==> src/rtl/matmul_pkg.sv <==
// Shared definitions for the matrix-multiply loop sequencer.
//   - state_e         : sequencer FSM states
//   - DefWordSize     : default address width
//   - DefDimWidth     : default dimension / index width
//   - expected_cycles : cycle in which done pulses for a stall-free run of dimension n,
//                       counting the cycle after start is accepted as cycle 1
package matmul_pkg;

  localparam int unsigned DefWordSize = 16;
  localparam int unsigned DefDimWidth = 8;

  typedef enum logic [2:0] {
    StIdle,
    StClear,
    StMac,
    StWrite,
    StDone
  } state_e;

  // One CLEAR, n MAC and one WRITE cycle per element, plus the DONE cycle.
  function automatic int unsigned expected_cycles(input int unsigned n);
    if (n == 0) return 1;
    return 1 + n * n * (n + 2);
  endfunction

endpackage

==> src/rtl/matmul_seq_ctrl_idx_counter.sv <==
// Loop index counter with programmable terminal value.
//   clk_i     : clock
//   rst_i     : synchronous active-high reset
//   clr_i     : force value to 0 (priority over inc_i)
//   inc_i     : advance value, wrapping to 0 after limit_i-1
//   limit_i   : loop trip count
//   value_o   : current index
//   at_last_o : value_o == limit_i - 1
module idx_counter
  import matmul_pkg::*;
#(
  parameter int unsigned Width = DefDimWidth
) (
  input  logic             clk_i,
  input  logic             rst_i,
  input  logic             clr_i,
  input  logic             inc_i,
  input  logic [Width-1:0] limit_i,
  output logic [Width-1:0] value_o,
  output logic             at_last_o
);

  logic [Width-1:0] value_q, value_d;

  // Compare against limit-1 so a limit of 2^Width-1 never needs a Width+1 bit value.
  assign at_last_o = (value_q == (limit_i - Width'(1)));
  assign value_o   = value_q;

  always_comb begin
    value_d = value_q;
    if (clr_i) begin
      value_d = '0;
    end else if (inc_i) begin
      value_d = at_last_o ? '0 : (value_q + Width'(1));
    end
  end

  always_ff @(posedge clk_i) begin
    if (rst_i) begin
      value_q <= '0;
    end else begin
      value_q <= value_d;
    end
  end

endmodule

==> src/rtl/matmul_seq_ctrl.sv <==
// Loop sequencer for an N x N matrix multiply C = A x B.
// Walks i/j/k, generates A/B/C word addresses and the accumulator strobes.
//   clk_i      : clock
//   rst_i      : synchronous active-high reset, priority over everything
//   start_i    : one-cycle start request, honoured only in idle
//   n_dim_i    : matrix dimension, latched on an accepted start
//   stall_i    : datapath not ready; freezes MAC and WRITE
//   busy_o     : high from the cycle after start through the done cycle
//   done_o     : one-cycle completion pulse
//   acc_clr_o  : clear the accumulator
//   mac_en_o   : accumulate A[i][k]*B[k][j]
//   c_we_o     : write the accumulator to C[i][j]
//   addr_a_o   : i*N + k
//   addr_b_o   : k*N + j
//   addr_c_o   : i*N + j
//   i/j/k_idx_o: current loop indices
module matmul_seq_ctrl
  import matmul_pkg::*;
#(
  parameter int unsigned WordSize = DefWordSize,
  parameter int unsigned DimWidth = DefDimWidth
) (
  input  logic                clk_i,
  input  logic                rst_i,
  input  logic                start_i,
  input  logic [DimWidth-1:0] n_dim_i,
  input  logic                stall_i,
  output logic                busy_o,
  output logic                done_o,
  output logic                acc_clr_o,
  output logic                mac_en_o,
  output logic                c_we_o,
  output logic [WordSize-1:0] addr_a_o,
  output logic [WordSize-1:0] addr_b_o,
  output logic [WordSize-1:0] addr_c_o,
  output logic [DimWidth-1:0] i_idx_o,
  output logic [DimWidth-1:0] j_idx_o,
  output logic [DimWidth-1:0] k_idx_o
);

  state_e              state_q;
  logic [DimWidth-1:0] n_q;
  logic                busy_q;
  logic                done_q;
  logic                acc_clr_q;
  logic [WordSize-1:0] addr_a_q;
  logic [WordSize-1:0] addr_b_q;
  logic [WordSize-1:0] addr_c_q;
  // i*N kept incrementally so CLEAR can reload addr_a without a multiplier.
  logic [WordSize-1:0] row_base_q;

  logic                start_ok;
  logic                k_clr, k_inc, k_last;
  logic                j_clr, j_inc, j_last;
  logic                i_clr, i_inc, i_last;
  logic [WordSize-1:0] n_word;
  logic [WordSize-1:0] j_word;

  assign start_ok = (state_q == StIdle) && start_i;
  assign n_word   = WordSize'(n_q);
  assign j_word   = WordSize'(j_idx_o);

  // Counter controls derive from the current state, so the counters move on the
  // same edge as the FSM transition that consumes them.
  assign k_clr = start_ok || (state_q == StClear) || (state_q == StDone);
  assign k_inc = (state_q == StMac) && !stall_i;
  assign j_clr = start_ok || (state_q == StDone);
  assign j_inc = (state_q == StWrite) && !stall_i;
  assign i_clr = j_clr;
  assign i_inc = j_inc && j_last;

  idx_counter #(
    .Width (DimWidth)
  ) u_k_cnt (
    .clk_i     (clk_i),
    .rst_i     (rst_i),
    .clr_i     (k_clr),
    .inc_i     (k_inc),
    .limit_i   (n_q),
    .value_o   (k_idx_o),
    .at_last_o (k_last)
  );

  idx_counter #(
    .Width (DimWidth)
  ) u_j_cnt (
    .clk_i     (clk_i),
    .rst_i     (rst_i),
    .clr_i     (j_clr),
    .inc_i     (j_inc),
    .limit_i   (n_q),
    .value_o   (j_idx_o),
    .at_last_o (j_last)
  );

  idx_counter #(
    .Width (DimWidth)
  ) u_i_cnt (
    .clk_i     (clk_i),
    .rst_i     (rst_i),
    .clr_i     (i_clr),
    .inc_i     (i_inc),
    .limit_i   (n_q),
    .value_o   (i_idx_o),
    .at_last_o (i_last)
  );

  always_ff @(posedge clk_i) begin
    if (rst_i) begin
      state_q    <= StIdle;
      n_q        <= '0;
      busy_q     <= 1'b0;
      done_q     <= 1'b0;
      acc_clr_q  <= 1'b0;
      addr_a_q   <= '0;
      addr_b_q   <= '0;
      addr_c_q   <= '0;
      row_base_q <= '0;
    end else begin
      acc_clr_q <= 1'b0;
      done_q    <= 1'b0;
      unique case (state_q)
        StIdle: begin
          if (start_i) begin
            n_q        <= n_dim_i;
            busy_q     <= 1'b1;
            addr_a_q   <= '0;
            addr_b_q   <= '0;
            addr_c_q   <= '0;
            row_base_q <= '0;
            if (n_dim_i != '0) begin
              state_q   <= StClear;
              acc_clr_q <= 1'b1;
            end else begin
              state_q <= StDone;
              done_q  <= 1'b1;
            end
          end
        end
        StClear: begin
          addr_a_q <= row_base_q;
          addr_b_q <= j_word;
          state_q  <= StMac;
        end
        StMac: begin
          if (!stall_i) begin
            addr_a_q <= addr_a_q + WordSize'(1);
            addr_b_q <= addr_b_q + n_word;
            if (k_last) begin
              state_q <= StWrite;
            end
          end
        end
        StWrite: begin
          if (!stall_i) begin
            addr_c_q <= addr_c_q + WordSize'(1);
            if (j_last && i_last) begin
              state_q <= StDone;
              done_q  <= 1'b1;
            end else begin
              if (j_last) begin
                row_base_q <= row_base_q + n_word;
              end
              state_q   <= StClear;
              acc_clr_q <= 1'b1;
            end
          end
        end
        StDone: begin
          state_q    <= StIdle;
          busy_q     <= 1'b0;
          addr_a_q   <= '0;
          addr_b_q   <= '0;
          addr_c_q   <= '0;
          row_base_q <= '0;
        end
        default: begin
          state_q <= StIdle;
          busy_q  <= 1'b0;
        end
      endcase
    end
  end

  // MAC/WRITE strobes must drop in the very cycle stall rises, so they are
  // gated by stall_i on top of the registered state.
  assign mac_en_o  = (state_q == StMac) && !stall_i;
  assign c_we_o    = (state_q == StWrite) && !stall_i;
  assign busy_o    = busy_q;
  assign done_o    = done_q;
  assign acc_clr_o = acc_clr_q;
  assign addr_a_o  = addr_a_q;
  assign addr_b_o  = addr_b_q;
  assign addr_c_o  = addr_c_q;

endmodule

==> config.mk <==
export PLATFORM = ihp-sg13g2
export DESIGN_NAME = matmul_seq_ctrl
export DESIGN_NICKNAME = d
export VERILOG_FILES = /design/src/rtl/matmul_pkg.sv /design/src/rtl/matmul_seq_ctrl_idx_counter.sv /design/src/rtl/matmul_seq_ctrl.sv
export SDC_FILE = /design/constraint.sdc
export NUM_CORES = 1
export LEC_CHECK = 0
export ABC_AREA = 1
export BUFFER_PORTS_ARGS = -buffer_cell sg13g2_buf_1
export CORE_ASPECT_RATIO = 2
export CORE_UTILIZATION = 45
export CTS_CLUSTER_SIZE = 6
export DETAILED_ROUTE_END_ITERATION = 10
export PLACE_DENSITY = 0.64
export SLEW_MARGIN = 30
export SYNTH_ARGS = -nofsm -noshare
export SYNTH_HDL_FRONTEND = slang
export SYNTH_SLANG_ARGS = --single-unit
==> constraint.sdc <==
create_clock -name clk_i -period 4.75 [get_ports clk_i]
set_clock_uncertainty 0.05 [all_clocks]
set_input_delay 0.95 -clock clk_i [delete_from_list [all_inputs] [get_ports clk_i]]
set_output_delay 0.95 -clock clk_i [all_outputs]
set_load 0.005 [all_outputs]
== Word level (Yosys, flattened, before mapping) ==
Cells that the tools add are included.
Word-level totals
  bits in registers: 102
  bits of input ports: 12
  output and inout bits: 77
  word-level logic and storage cells: 89
Cells by class
  add/sub/neg operators: 8
  eq/ne operators: 13
  muxes and demuxes: 33
  bitwise operators: 1
  reductions and logical operators: 22
Operators by type and width (count)
  16-bit case mux with 4 select lines: 2
  16-bit two-way mux: 7
  16-bit case mux with 3 select lines: 2
  16-bit by 1-bit adder with 16-bit output, second input constant: 2
  16-bit by 8-bit adder with 16-bit output: 2
  8-bit by 1-bit adder with 8-bit output, second input constant: 3
  8-bit equality test: 3
  8-bit two-way mux: 3
  3-bit two-way mux: 6
  3-bit case mux with 4 select lines: 1
  2-bit inequality test, second input constant: 5
  1-bit two-way mux: 9
  8-bit nonzero test: 1
  8-bit by 1-bit subtractor with 8-bit output, second input constant: 1
  3-bit by 2-bit equality test with 1-bit output, second input constant: 2
  1-bit case mux with 2 select lines: 3
  3-bit AND reduction: 2
  1-bit logical AND: 5
  5-bit AND reduction: 1
  2-bit AND reduction: 2
  4-bit AND reduction: 1
  4-bit nonzero test: 1
  2-bit OR reduction: 2
  3-bit by 1-bit equality test with 1-bit output, second input constant: 1
  8 further kinds: 10

== Logic depth before layout (Yosys ltp) ==
Gate-level depths: netlist (run 1).
  depth in word-level cells: 6
  gate-level depth with buffers: 20
  gate-level depth less buffers: 19

== Modules after synthesis ==
A second synthesis (run 1) with hierarchy kept.
Unflattened totals
  cell total of the unflattened synthesis: 881
  area, all modules: 11513.9 µm²
By module, submodules not included
  matmul_seq_ctrl: times used 1, cells an instance 575, area each 8019.3 µm², seq. area each 3821.1 µm²
  idx_counter: times used 3, cells an instance 102, area each 1164.8 µm², seq. area each 391.9 µm²

== Worst setup path after synthesis (run 1) ==
OpenSTA, ideal clock, no wires.
  path type: input -> output
  from: in stall_i
  to: out mac_en_o
  arrival: 1.199 ns
  data required time: 3.750 ns
  path slack: 2.551 ns
  stages on the path: 2
  buffers on the path: 1
  cells stage by stage: nor2_1 -> buf_1
On the way
  cells in the longest elaborated chain, start to end: 2
RTL lines
  from (decl): RTL line matmul_seq_ctrl.sv:27  | input logic stall_i,
  1-bit logical NOT: RTL line matmul_seq_ctrl.sv:187  | assign mac_en_o = (state_q == StMac) && !stall_i;
  1-bit logical AND: RTL line matmul_seq_ctrl.sv:187
  to (decl): RTL line matmul_seq_ctrl.sv:31  | output logic mac_en_o,
No other way between the ends.

== Final worst setup path (run 1) ==
Ends and elaborated chain as after synthesis.

==> results of run 1 <==
==> layer usage <==
metal / wire length [um] / GRT usage
Metal2: 12200 / 0.225
Metal3: 8620 / 0.124
Metal4: 939 / 0.00181
Metal5: 0 / 0
==> cell type report <==
cell class                      instances  area, um^2  share of cell area
Timing Repair Buffer                  116         842              0.0660
Clock buffer                           17         749              0.0588
Clock inverter                         10        54.4             0.00427
Multi-Input combinational cell        521        4840               0.379
Inverter                               97         532              0.0417
Tie cell                              102         740              0.0581
Sequential cell                       102        5000               0.392
==> registers in the layout (all words and copies together), names as in the netlist, 3 cells and up <==
signal	flops
row_base_q	16
addr_b_o	16
u_j_cnt.value_o	8
u_k_cnt.value_o	8
n_q	8
state_q	3
addr_c_o	16
addr_a_o	16
u_i_cnt.value_o	8
==> power breakdown <==
part | switching, W | internal, W
Clock | 0.000266 | 0.000511
Sequential | 0.0000541 | 0.00129
Combinational | 0.000440 | 0.000230
==> cells in the mapped netlist (2+ instances only) <==
cell	n
o21ai_1	51
nor2b_1	14
a221oi_1	14
xnor2_1	31
and3_1	3
buf_1	23
nand3b_1	4
nand2_2	13
nor3_1	44
nand2b_1	13
xor2_1	16
dfrbpq_1	102
a22oi_1	6
a21oi_1	73
inv_2	2
inv_1	95
nand2_1	94
nor4_1	2
and2_1	3
nand4_1	8
nor2_1	89
nor2_2	6
nand3_1	32
==> per-stage QoR <==
stage | instances | worst slack, ps | instance area, um^2
after floorplan | 848 | 2550 | 11400
after global placement | 938 | 2330 | 11900
after detailed placement | 938 | 2290 | 11900
after CTS | 965 | 2310 | 12700
after global routing | 965 | 2200 | 12700
final | 965 | 2370 | 12700
==> worst paths after layout <==
kind / start / cells after the start / slack [ps] / endpoint
max: stall_i / 3 / 2370 / mac_en_o
min reg2reg: addr_c_o[15] / 1 / 240 / addr_c_o[15]
min: addr_c_o[15] / 1 / 240 / addr_c_o[15]
max reg2reg: n_q[0] / 18 / 2490 / addr_b_o[15]
==> layout by cell type, fill, tap and decap left out <==
cell	synthesis	layout
nor3_1	44	44
nor2_1	89	89
xor2_1	16	16
a21oi_2	1	1
nand2_1	94	94
nand2_2	13	13
buf_1	23	116
o21ai_1	51	51
nor2_2	6	6
nor3_2	1	1
buf_8	1	1
a22oi_1	6	6
nand3_1	32	32
nand4_1	8	8
dfrbpq_1	102	102
inv_1	95	105
nor2b_1	14	14
and3_1	3	3
nor2b_2	1	1
nand2b_1	13	13
buf_16	1	16
or2_1	1	1
xnor2_1	31	31
nor4_1	2	2
tiehi	1	102
and2_1	3	3
a21o_1	1	1
a21oi_1	73	73
nand3b_1	4	4
a221oi_1	14	14
inv_2	2	2
==> cells by family after synthesis <==
family,count (synthesis)
flops,102
buf+inv,123
xor+xnor,47
compound gates,146
simple gates,328
other cells,1
==> reports/metrics.csv, run 1 <==
stage;metric;value;unit
die;dieArea;36200;um^2
synth;synth_area_leaders;dfrbpq_1 (47%), nand2_1 (6.4%), a21oi_1 (6.2%);
critical_path;path_class;in -> out;
die;die_w;144;um
clocking;cts-resized-gates;0;
die;io_pins;89;
routing;drtIter0Drc;382;
sta;drv_fanout;1;
critical_path;critPathRequiredTime;3750;ps
placed_design;place.gp.congestion;0.538;
clocking;clk_latency;300;ps
sta;holdWs;240;ps
clocking;cts_sinks;102;
synth;yosysTopAreaCell;dfrbpq_1;
sta;fin_crit;2380;ps
clocking;cts_root_buf;buf_8;
final_layout;syn_to_final_growth;20.0;%
sta;finalCritPeriodShare;0.502;
placed_design;io_buffers;88;
critical_path;end_kind;output port;
clocking;postCtsSetupBuffers;0;
critical_path;cp_slowest_stage_delay;210;ps
job;cap_violations;0;
routing;drtAntennaViolNets;0;
routing;wl_per_cell;22.5;um
die;nWellTaps;0;
die;rows;57;
sta;tns;0;ps
routing;wirelength;21700;um
synth;ys_ff_latch;102;
synth;yosysUniqueCellTypes;32;
run_status;status;finished with violations;
critical_path;cp-start-kind;input port;
power;p_leak;693;nW
die;start_util;0.456;
global_routing;grt-ovfl-total;0;
global_routing;grt_usage;0.0854;
sta;maxSlewViolCount;0;
clocking;postCtsHoldBufs;0;
sta;tightest_slew;387;ps
final_layout;diodes;0;
synth;syn_avg_cell_area;14.2;um^2
final_layout;n_fill_cell;1414;
critical_path;crit_top_cell;buf_1;
power;power_density;219;nW/um^2
worst_hold_path;hold_class;reg -> reg;
placed_design;hpwl;17600;um
critical_path;critPathMaxFanout;5;
die;core;23300;um^2
synth;synth_top_area_frac;0.470;
synth;muxShareOfSynthArea;0;
synth;netlist_area;10600;um^2
synth;synth_ff_type;dfrbpq_1;
critical_path;crit_arrival;1380;ps
sta;setup_violations;0;
sta;hold_violations;0;
synth;synth-compound-area-share;0.134;
critical_path;path_delay_family;buffers and inverters;
final_layout;drive_gt1_frac;0.0425;
routing;drc;0;
critical_path;critical_path.slowest_cell;nor2_1;
clocking;clk_pin_slew;30;ps
critical_path;path_cells;buf_1 > nor2_1 > buf_1;
global_routing;first_global_vias;5332;
synth;ys_seq_area_frac;0.470;
clocking;cts_buffers;17;
routing;drtPass1Iterations;4;
power;total_power;0.00279;W
power;ir_drop;2.72;mV
synth;synth-xor-area-share;0.0642;
final_layout;fin_util;0.548;
clocking;htree_num_levels;4;
synth;yosysWarnings;1;
synth;synth_comb_area_leader;simple AND/OR/NAND/NOR gates;
clocking;clockBufferDepth;2;
global_routing;antenna_found_initial;0;
global_routing;grt_max_degree;17;
sta;fmax;0.419;GHz
sta;slew_headroom;0.845;
run_status;violations;max-fanout violations;
sta;rsz0062_at_grt;no;
synth;synth-simple-area-share;0.257;
routing;num_vias;5335;
synth;syn_inst;747;
final_layout;final_nets;969;
critical_path;path_buf_inv;2;
global_routing;grt_pass1_wl;35000;um
routing;vias_per_cell;5.53;
clocking;cts_tree;done;
die;die_h;252;um
Note: power is estimated with default switching activity, not from simulation.
==> inputs of run 2 (changes only) <==
ABC_AREA = 0   (was 1)
PLACE_DENSITY = 0.63   (was 0.64)
clock period = 2.5 ns   (was 4.75 ns; I/O delays follow)
==> run 2 against run 1 <==
The run still ends with max-fanout violations unresolved. Sequential cell count stayed put. Clock power is 92% higher. Sequential share of layout area is 2.6 points lower. Worst setup slack worse by 2200 ps. First-iteration DRC count is 9.9% lower. Die area is 8.0% higher. Cell count is 3.2% higher. Critical path type is now reg -> reg. Largest power group unchanged.
==> reports/metrics.csv, run 2 <==
stage;metric;value;unit
synth;ys_ff_latch;102;
routing;wl_per_cell;24.6;um
clocking;htree_num_levels;4;
sta;rsz0062_at_grt;no;
synth;syn_inst;791;
die;io_pins;89;
routing;drtPass1Iterations;5;
die;start_util;0.462;
sta;slew_headroom;0.838;
sta;fmax;0.433;GHz
clocking;cts_root_buf;buf_8;
critical_path;cp-start-kind;flop;
clocking;cts_sinks;102;
final_layout;diodes;0;
synth;synth_top_cells_by_count;dfrbpq_1 (102), nor2_1 (102), nand2_1 (66);
critical_path;crit_arrival;2430;ps
clocking;clk_pin_slew;30;ps
global_routing;grt_usage;0.0871;
critical_path;path_class;reg -> reg;
synth;ys_seq_area_frac;0.428;
placed_design;place.gp.congestion;0.506;
global_routing;antenna_found_initial;0;
sta;hold_violations;0;
placed_design;place_area;12900;um^2
final_layout;final_nets;1000;
routing;wl_metal2;13700;um
critical_path;ff2ff_setup_slack;190;ps
run_status;violations;max-fanout violations;
sta;tns;0;ps
die;die_h;263;um
critical_path;end_kind;flop;
critical_path;path_cells;or4_1 > nor3_2 > xnor2_1 > a22oi_1 > nor4_2 > o21ai_1 > nand3_1 > buf_1 > or3_1 > a21oi_1;
critical_path;cp_slowest_stage_delay;330;ps
sta;finalCritPeriodShare;0.923;
synth;yosysWarnings;1;
job;cap_violations;0;
global_routing;grt-ovfl-total;0;
critical_path;critPathRequiredTime;2620;ps
final_layout;drive_gt1_frac;0.0241;
routing;drtIter0Drc;344;
routing;wirelength;24500;um
worst_hold_path;hold_class;reg -> reg;
sta;tightest_slew;406;ps
final_layout;fin_area;13700;um^2
final_layout;final_cell_mix;buf_1 (139), nor2_1 (102), dfrbpq_1 (102), tiehi (102), nand2_1 (66);
routing;num_vias;5756;
sta;maxSlewViolCount;0;
clocking;cts_tree;done;
routing;drtAntennaViolNets;0;
clocking;clockBufferDepth;2;
critical_path;path_buf_inv;1;
final_layout;fin_util;0.541;
routing;wl_metal4;1230;um
die;nWellTaps;0;
synth;synth_top_area_frac;0.428;
placed_design;io_buffers;88;
clocking;postCtsSetupBuffers;0;
power;p_leak;768;nW
run_status;status;finished with violations;
final_layout;layout_commonest_cell;buf_1;
sta;drv_fanout;1;
final_layout;n_fill_cell;1499;
power;total_power;0.00453;W
synth;yosysTopAreaCell;dfrbpq_1;
power;ir_drop;7.02;mV
die;rows;59;
clocking;cts_buffers;17;
final_layout;syn_to_final_growth;17.1;%
sta;holdWs;252;ps
global_routing;grt_pass1_wl;38200;um
die;core;25300;um^2
synth;syn_avg_cell_area;14.8;um^2
critical_path;path_delay_family;simple AND/OR/NAND/NOR gates;
critical_path;critPathMaxFanout;8;
placed_design;hpwl;19400;um
die;dieArea;39100;um^2
clocking;clk_latency;310;ps
power;power_density;331;nW/um^2
clocking;cts-resized-gates;0;
routing;drc;0;
synth;netlist_area;11700;um^2
routing;dr_wl_metal3;9520;um
synth;yosysUniqueCellTypes;35;
sta;setup_violations;0;
die;die_w;149;um
synth;synth_ff_type;dfrbpq_1;
global_routing;first_global_vias;5624;
sta;fin_crit;2310;ps
routing;vias_per_cell;5.78;
global_routing;grt_max_degree;17;
clocking;postCtsHoldBufs;0;
synth;synth_area_leaders;dfrbpq_1 (43%), nor2_1 (6.3%), xnor2_1 (6.1%);
critical_path;critical_path.slowest_cell;nor4_2;
run 2: changes by cell type in the layout (fill, tap and decap cells not counted), moves of 12 or more:
cell / delta
xor2_1: +16
nor2_1: +13
a21o_1: +16
xnor2_1: +18
a22oi_1: +20
o21ai_1: +14
buf_1: +23
and2_1: +12
nand2_1: -28
inv_1: -67
a21oi_1: -29
nand2_2: -12
run 2: stage by stage:
stage	instances	setup WS (ps)
final	996	192
after floorplan	892	563
after global placement	969	300
after detailed placement	969	259
after global routing	996	17.2
after CTS	996	210
run 2: layer usage:
metal | global-route usage | share of wire | vias up
Metal5 | 0 | 0.0019 | -
Metal4 | 0.00707 | 0.050 | 3
Metal3 | 0.119 | 0.39 | 147
Metal2 | 0.234 | 0.56 | 2526
Metal1 | - | - | 3080
run 2: power by group:
part,switching (W),internal (W)
clock,0.000515,0.000971
sequential,0.0000650,0.00230
combinational,0.000434,0.000242
total,0.00101,0.00352
run 2: final cells by class:
type                       count  area (um^2)  area share
clock buffer                  17          749      0.0548
clock inverter                10         54.4     0.00398
multi-input combinational    596         5950       0.435
timing repair buffer         141         1030      0.0751
tie                          102          740      0.0541
sequential                   102         5000       0.365
inverter                      28          152      0.0111
run 2: cell families (layout without fill, tap and decap cells):
logic type	Yosys count	count (layout)	synth area share
other cells	1	102	0.000622
buf+inv	92	196	0.0615
xor+xnor	81	81	0.101
compound gates	167	167	0.146
simple gates	345	345	0.258
flops	102	102	0.428
mux	3	3	0.00466
run 2: tightest hold or removal path, cell delays in order (launching register included):
cell and delay [ps]:
dfrbpq_1 180, a21oi_1 50, nor3_1 40
run 2: worst paths after layout:
check	startpoint	endpoint	cells past startpoint
min	busy_o	busy_o	2
min reg2reg	busy_o	busy_o	2
max	n_q[1]	row_base_q[11]	10
max reg2reg	n_q[1]	row_base_q[11]	10
==> inputs of run 3 (changes only) <==
CELL_PAD_IN_SITES_DETAIL_PLACEMENT = 0   (was default)
CELL_PAD_IN_SITES_GLOBAL_PLACEMENT = 1   (was default)
PLACE_DENSITY = 0.78   (was 0.63)
==> run 3 against run 2 <==
The run still ends with max-fanout violations unresolved. Sequential share of layout area is essentially flat. Cell count shrank 0.10%. Non-clock buffer count shrank 1. Worst hold slack lost 4.0 ps. Critical path depth grew 1. Final area is essentially flat. Routed wire length grew 3.3%. Clock power is essentially flat. First-iteration DRC count grew 9.3%. Core utilization is essentially flat. Combinational power grew 0.9%. Largest power group unchanged.
==> reports/metrics.csv, run 3 (synthesized netlist as in run 2, its figures left out) <==
stage;metric;value;unit
run_status;status;finished with violations;
run_status;violations;max-fanout violations;
die;core;25300;um^2
power;ir_drop;7.84;mV
sta;rsz0062_at_grt;no;
critical_path;reg2reg_from;n_q[1];
sta;setup_violations;0;
clocking;clockBufferDepth;2;
routing;wl_metal4;1610;um
critical_path;path_cells;buf_1 > or3_1 > and4_1 > o21ai_1 > o21ai_1 > nand4_1 > buf_1 > nor2_1 > nand4_1 > xor2_1 > nor2_1;
sta;slew_headroom;0.842;
sta;finalCritPeriodShare;0.909;
critical_path;critPathRequiredTime;2630;ps
critical_path;crit_arrival;2400;ps
routing;wirelength;25300;um
global_routing;first_global_vias;5806;
critical_path;crit_start;n_q[1];
sta;hold_violations;0;
routing;wl_metal2;14200;um
routing;num_vias;5954;
critical_path;end_kind;flop;
sta;setup_ws;227;ps
critical_path;critical_path.slowest_cell;nor2_1;
final_layout;n_fill_cell;1460;
placed_design;hpwl;20300;um
power;power_density;331;nW/um^2
clocking;clk_latency;300;ps
die;start_util;0.462;
global_routing;antenna_found_initial;0;
final_layout;multiInputGateArea;5960;um^2
final_layout;layout_commonest_cell;buf_1;
routing;vias_per_cell;5.98;
die;nWellTaps;0;
placed_design;dp.cells;968;
job;cap_violations;0;
power;swShare;0.223;
clocking;postCtsSetupBuffers;0;
power;seqPwrFrac;0.523;
worst_hold_path;hold_class;reg -> reg;
die;die_w;149;um
final_layout;syn_to_final_growth;17.1;%
power;combPwrFrac;0.151;
critical_path;path_class;reg -> reg;
worst_hold_path;hp-start;busy_o;
sta;maxSlewViolCount;0;
power;power.internal;0.00351;W
sta;fmax;0.440;GHz
sta;tns;0;ps
routing;drtIter0Drc;376;
final_layout;regArea;5000;um^2
clocking;cts_root_buf;buf_8;
power;p_sw;0.00101;W
placed_design;place.gp.congestion;0.500;
global_routing;grt_max_degree;17;
critical_path;critPathMaxFanout;8;
final_layout;diodes;0;
placed_design;pre_cts_ws;200;ps
final_layout;final_nets;999;
die;die_h;263;um
final_layout;final_cell_mix;buf_1 (140), nor2_1 (102), dfrbpq_1 (102), tiehi (102), nand2_1 (66);
routing;drtAntennaViolNets;0;
routing;dr.max_layer_used;Metal4;
routing;dr_wl_metal3;9530;um
die;rows;59;
routing;drtPass1Iterations;5;
die;dieArea;39100;um^2
critical_path;cp-start-kind;flop;
final_layout;fin_cells;995;
power;clockPowerShare;0.327;
die;io_pins;89;
final_layout;drive_gt1_frac;0.0231;
clocking;cts_sinks;102;
clocking;htree_num_levels;4;
clocking;clk_pin_slew;30;ps
global_routing;grt_pass1_wl;39500;um
sta;drv_fanout;1;
sta;tightest_slew;396;ps
critical_path;path_delay_family;simple AND/OR/NAND/NOR gates;
global_routing;grt_usage;0.0895;
clocking;cts_tree;done;
clocking;cts_buffers;17;
critical_path;path_buf_inv;2;
sta;fin_crit;2270;ps
power;p_leak;778;nW
critical_path;cp_slowest_stage_delay;290;ps
routing;wl_per_cell;25.5;um
routing;drc;0;
placed_design;io_buffers;88;
global_routing;grt-ovfl-total;0;
## run 3: cell count changes in the layout (fill, tap and decap cells not counted)
| cell | before | now |
|---|---|---|
| buf_2 | 2 | 0 |
| nor3_1 | 37 | 36 |
| nor3_2 | 1 | 2 |
| buf_1 | 139 | 140 |
## run 3: path summary, 6_finish.rpt
kind | end | slack [ps] | cells past startpoint
hold reg to reg | busy_o | 250 | 2
hold / removal | busy_o | 250 | 2
setup reg to reg | u_i_cnt.value_o[4] | 230 | 11
setup / recovery | u_i_cnt.value_o[4] | 230 | 11
## run 3: what timing repair did
item	in CTS	in global routing
endpoints found under the setup margin	0	1
hold buffers	0	0
hold endpoints to repair	0	0
gates resized for setup	0	1
## run 3: area by class of cell
cell class	instances	area share
Tie cell	102	0.0542
Multi-Input combinational cell	596	0.436
Sequential cell	102	0.366
Clock inverter	10	0.00398
Clock buffer	17	0.0548
Inverter	28	0.0111
Timing Repair Buffer	140	0.0743
## run 3: power groups by stage
stage	registers, W	logic (W)	clock network [W]
floorplan	0.00235	0.000521	0
global placement	0.00239	0.000661	0
detailed placement	0.00239	0.000674	0
CTS	0.00237	0.000677	0.00151
global route	0.00238	0.000764	0.00157
finish	0.00237	0.000682	0.00148
## run 3: metal layers
metal,vias to the layer above,track usage
Metal1,3083,-
Metal2,2664,0.249
Metal3,207,0.118
Metal4,0,0.00388
Metal5,-,0
## run 3: worst register-to-register path: cells and delay by family (launching register included)
kind | cells | stage delay [ps]
and+or+nand+nor | 6 | 1110
buffers and inverters | 2 | 420
DFF | 1 | 260
AOI/OAI and AO/OA | 2 | 190
xor gates and xnor gates | 1 | 130
## run 3: per-stage QoR
step	area (um^2)	total power (W)	util	hold slack [ps]
2_1_floorplan	12400	0.00287	-	222
3_3_place_gp	12900	0.00305	0.509	235
3_5_place_dp	12900	0.00306	0.509	240
4_1_cts	13700	0.00456	0.541	248
5_1_grt	13700	0.00471	0.541	270
6_report	13700	0.00453	0.541	248
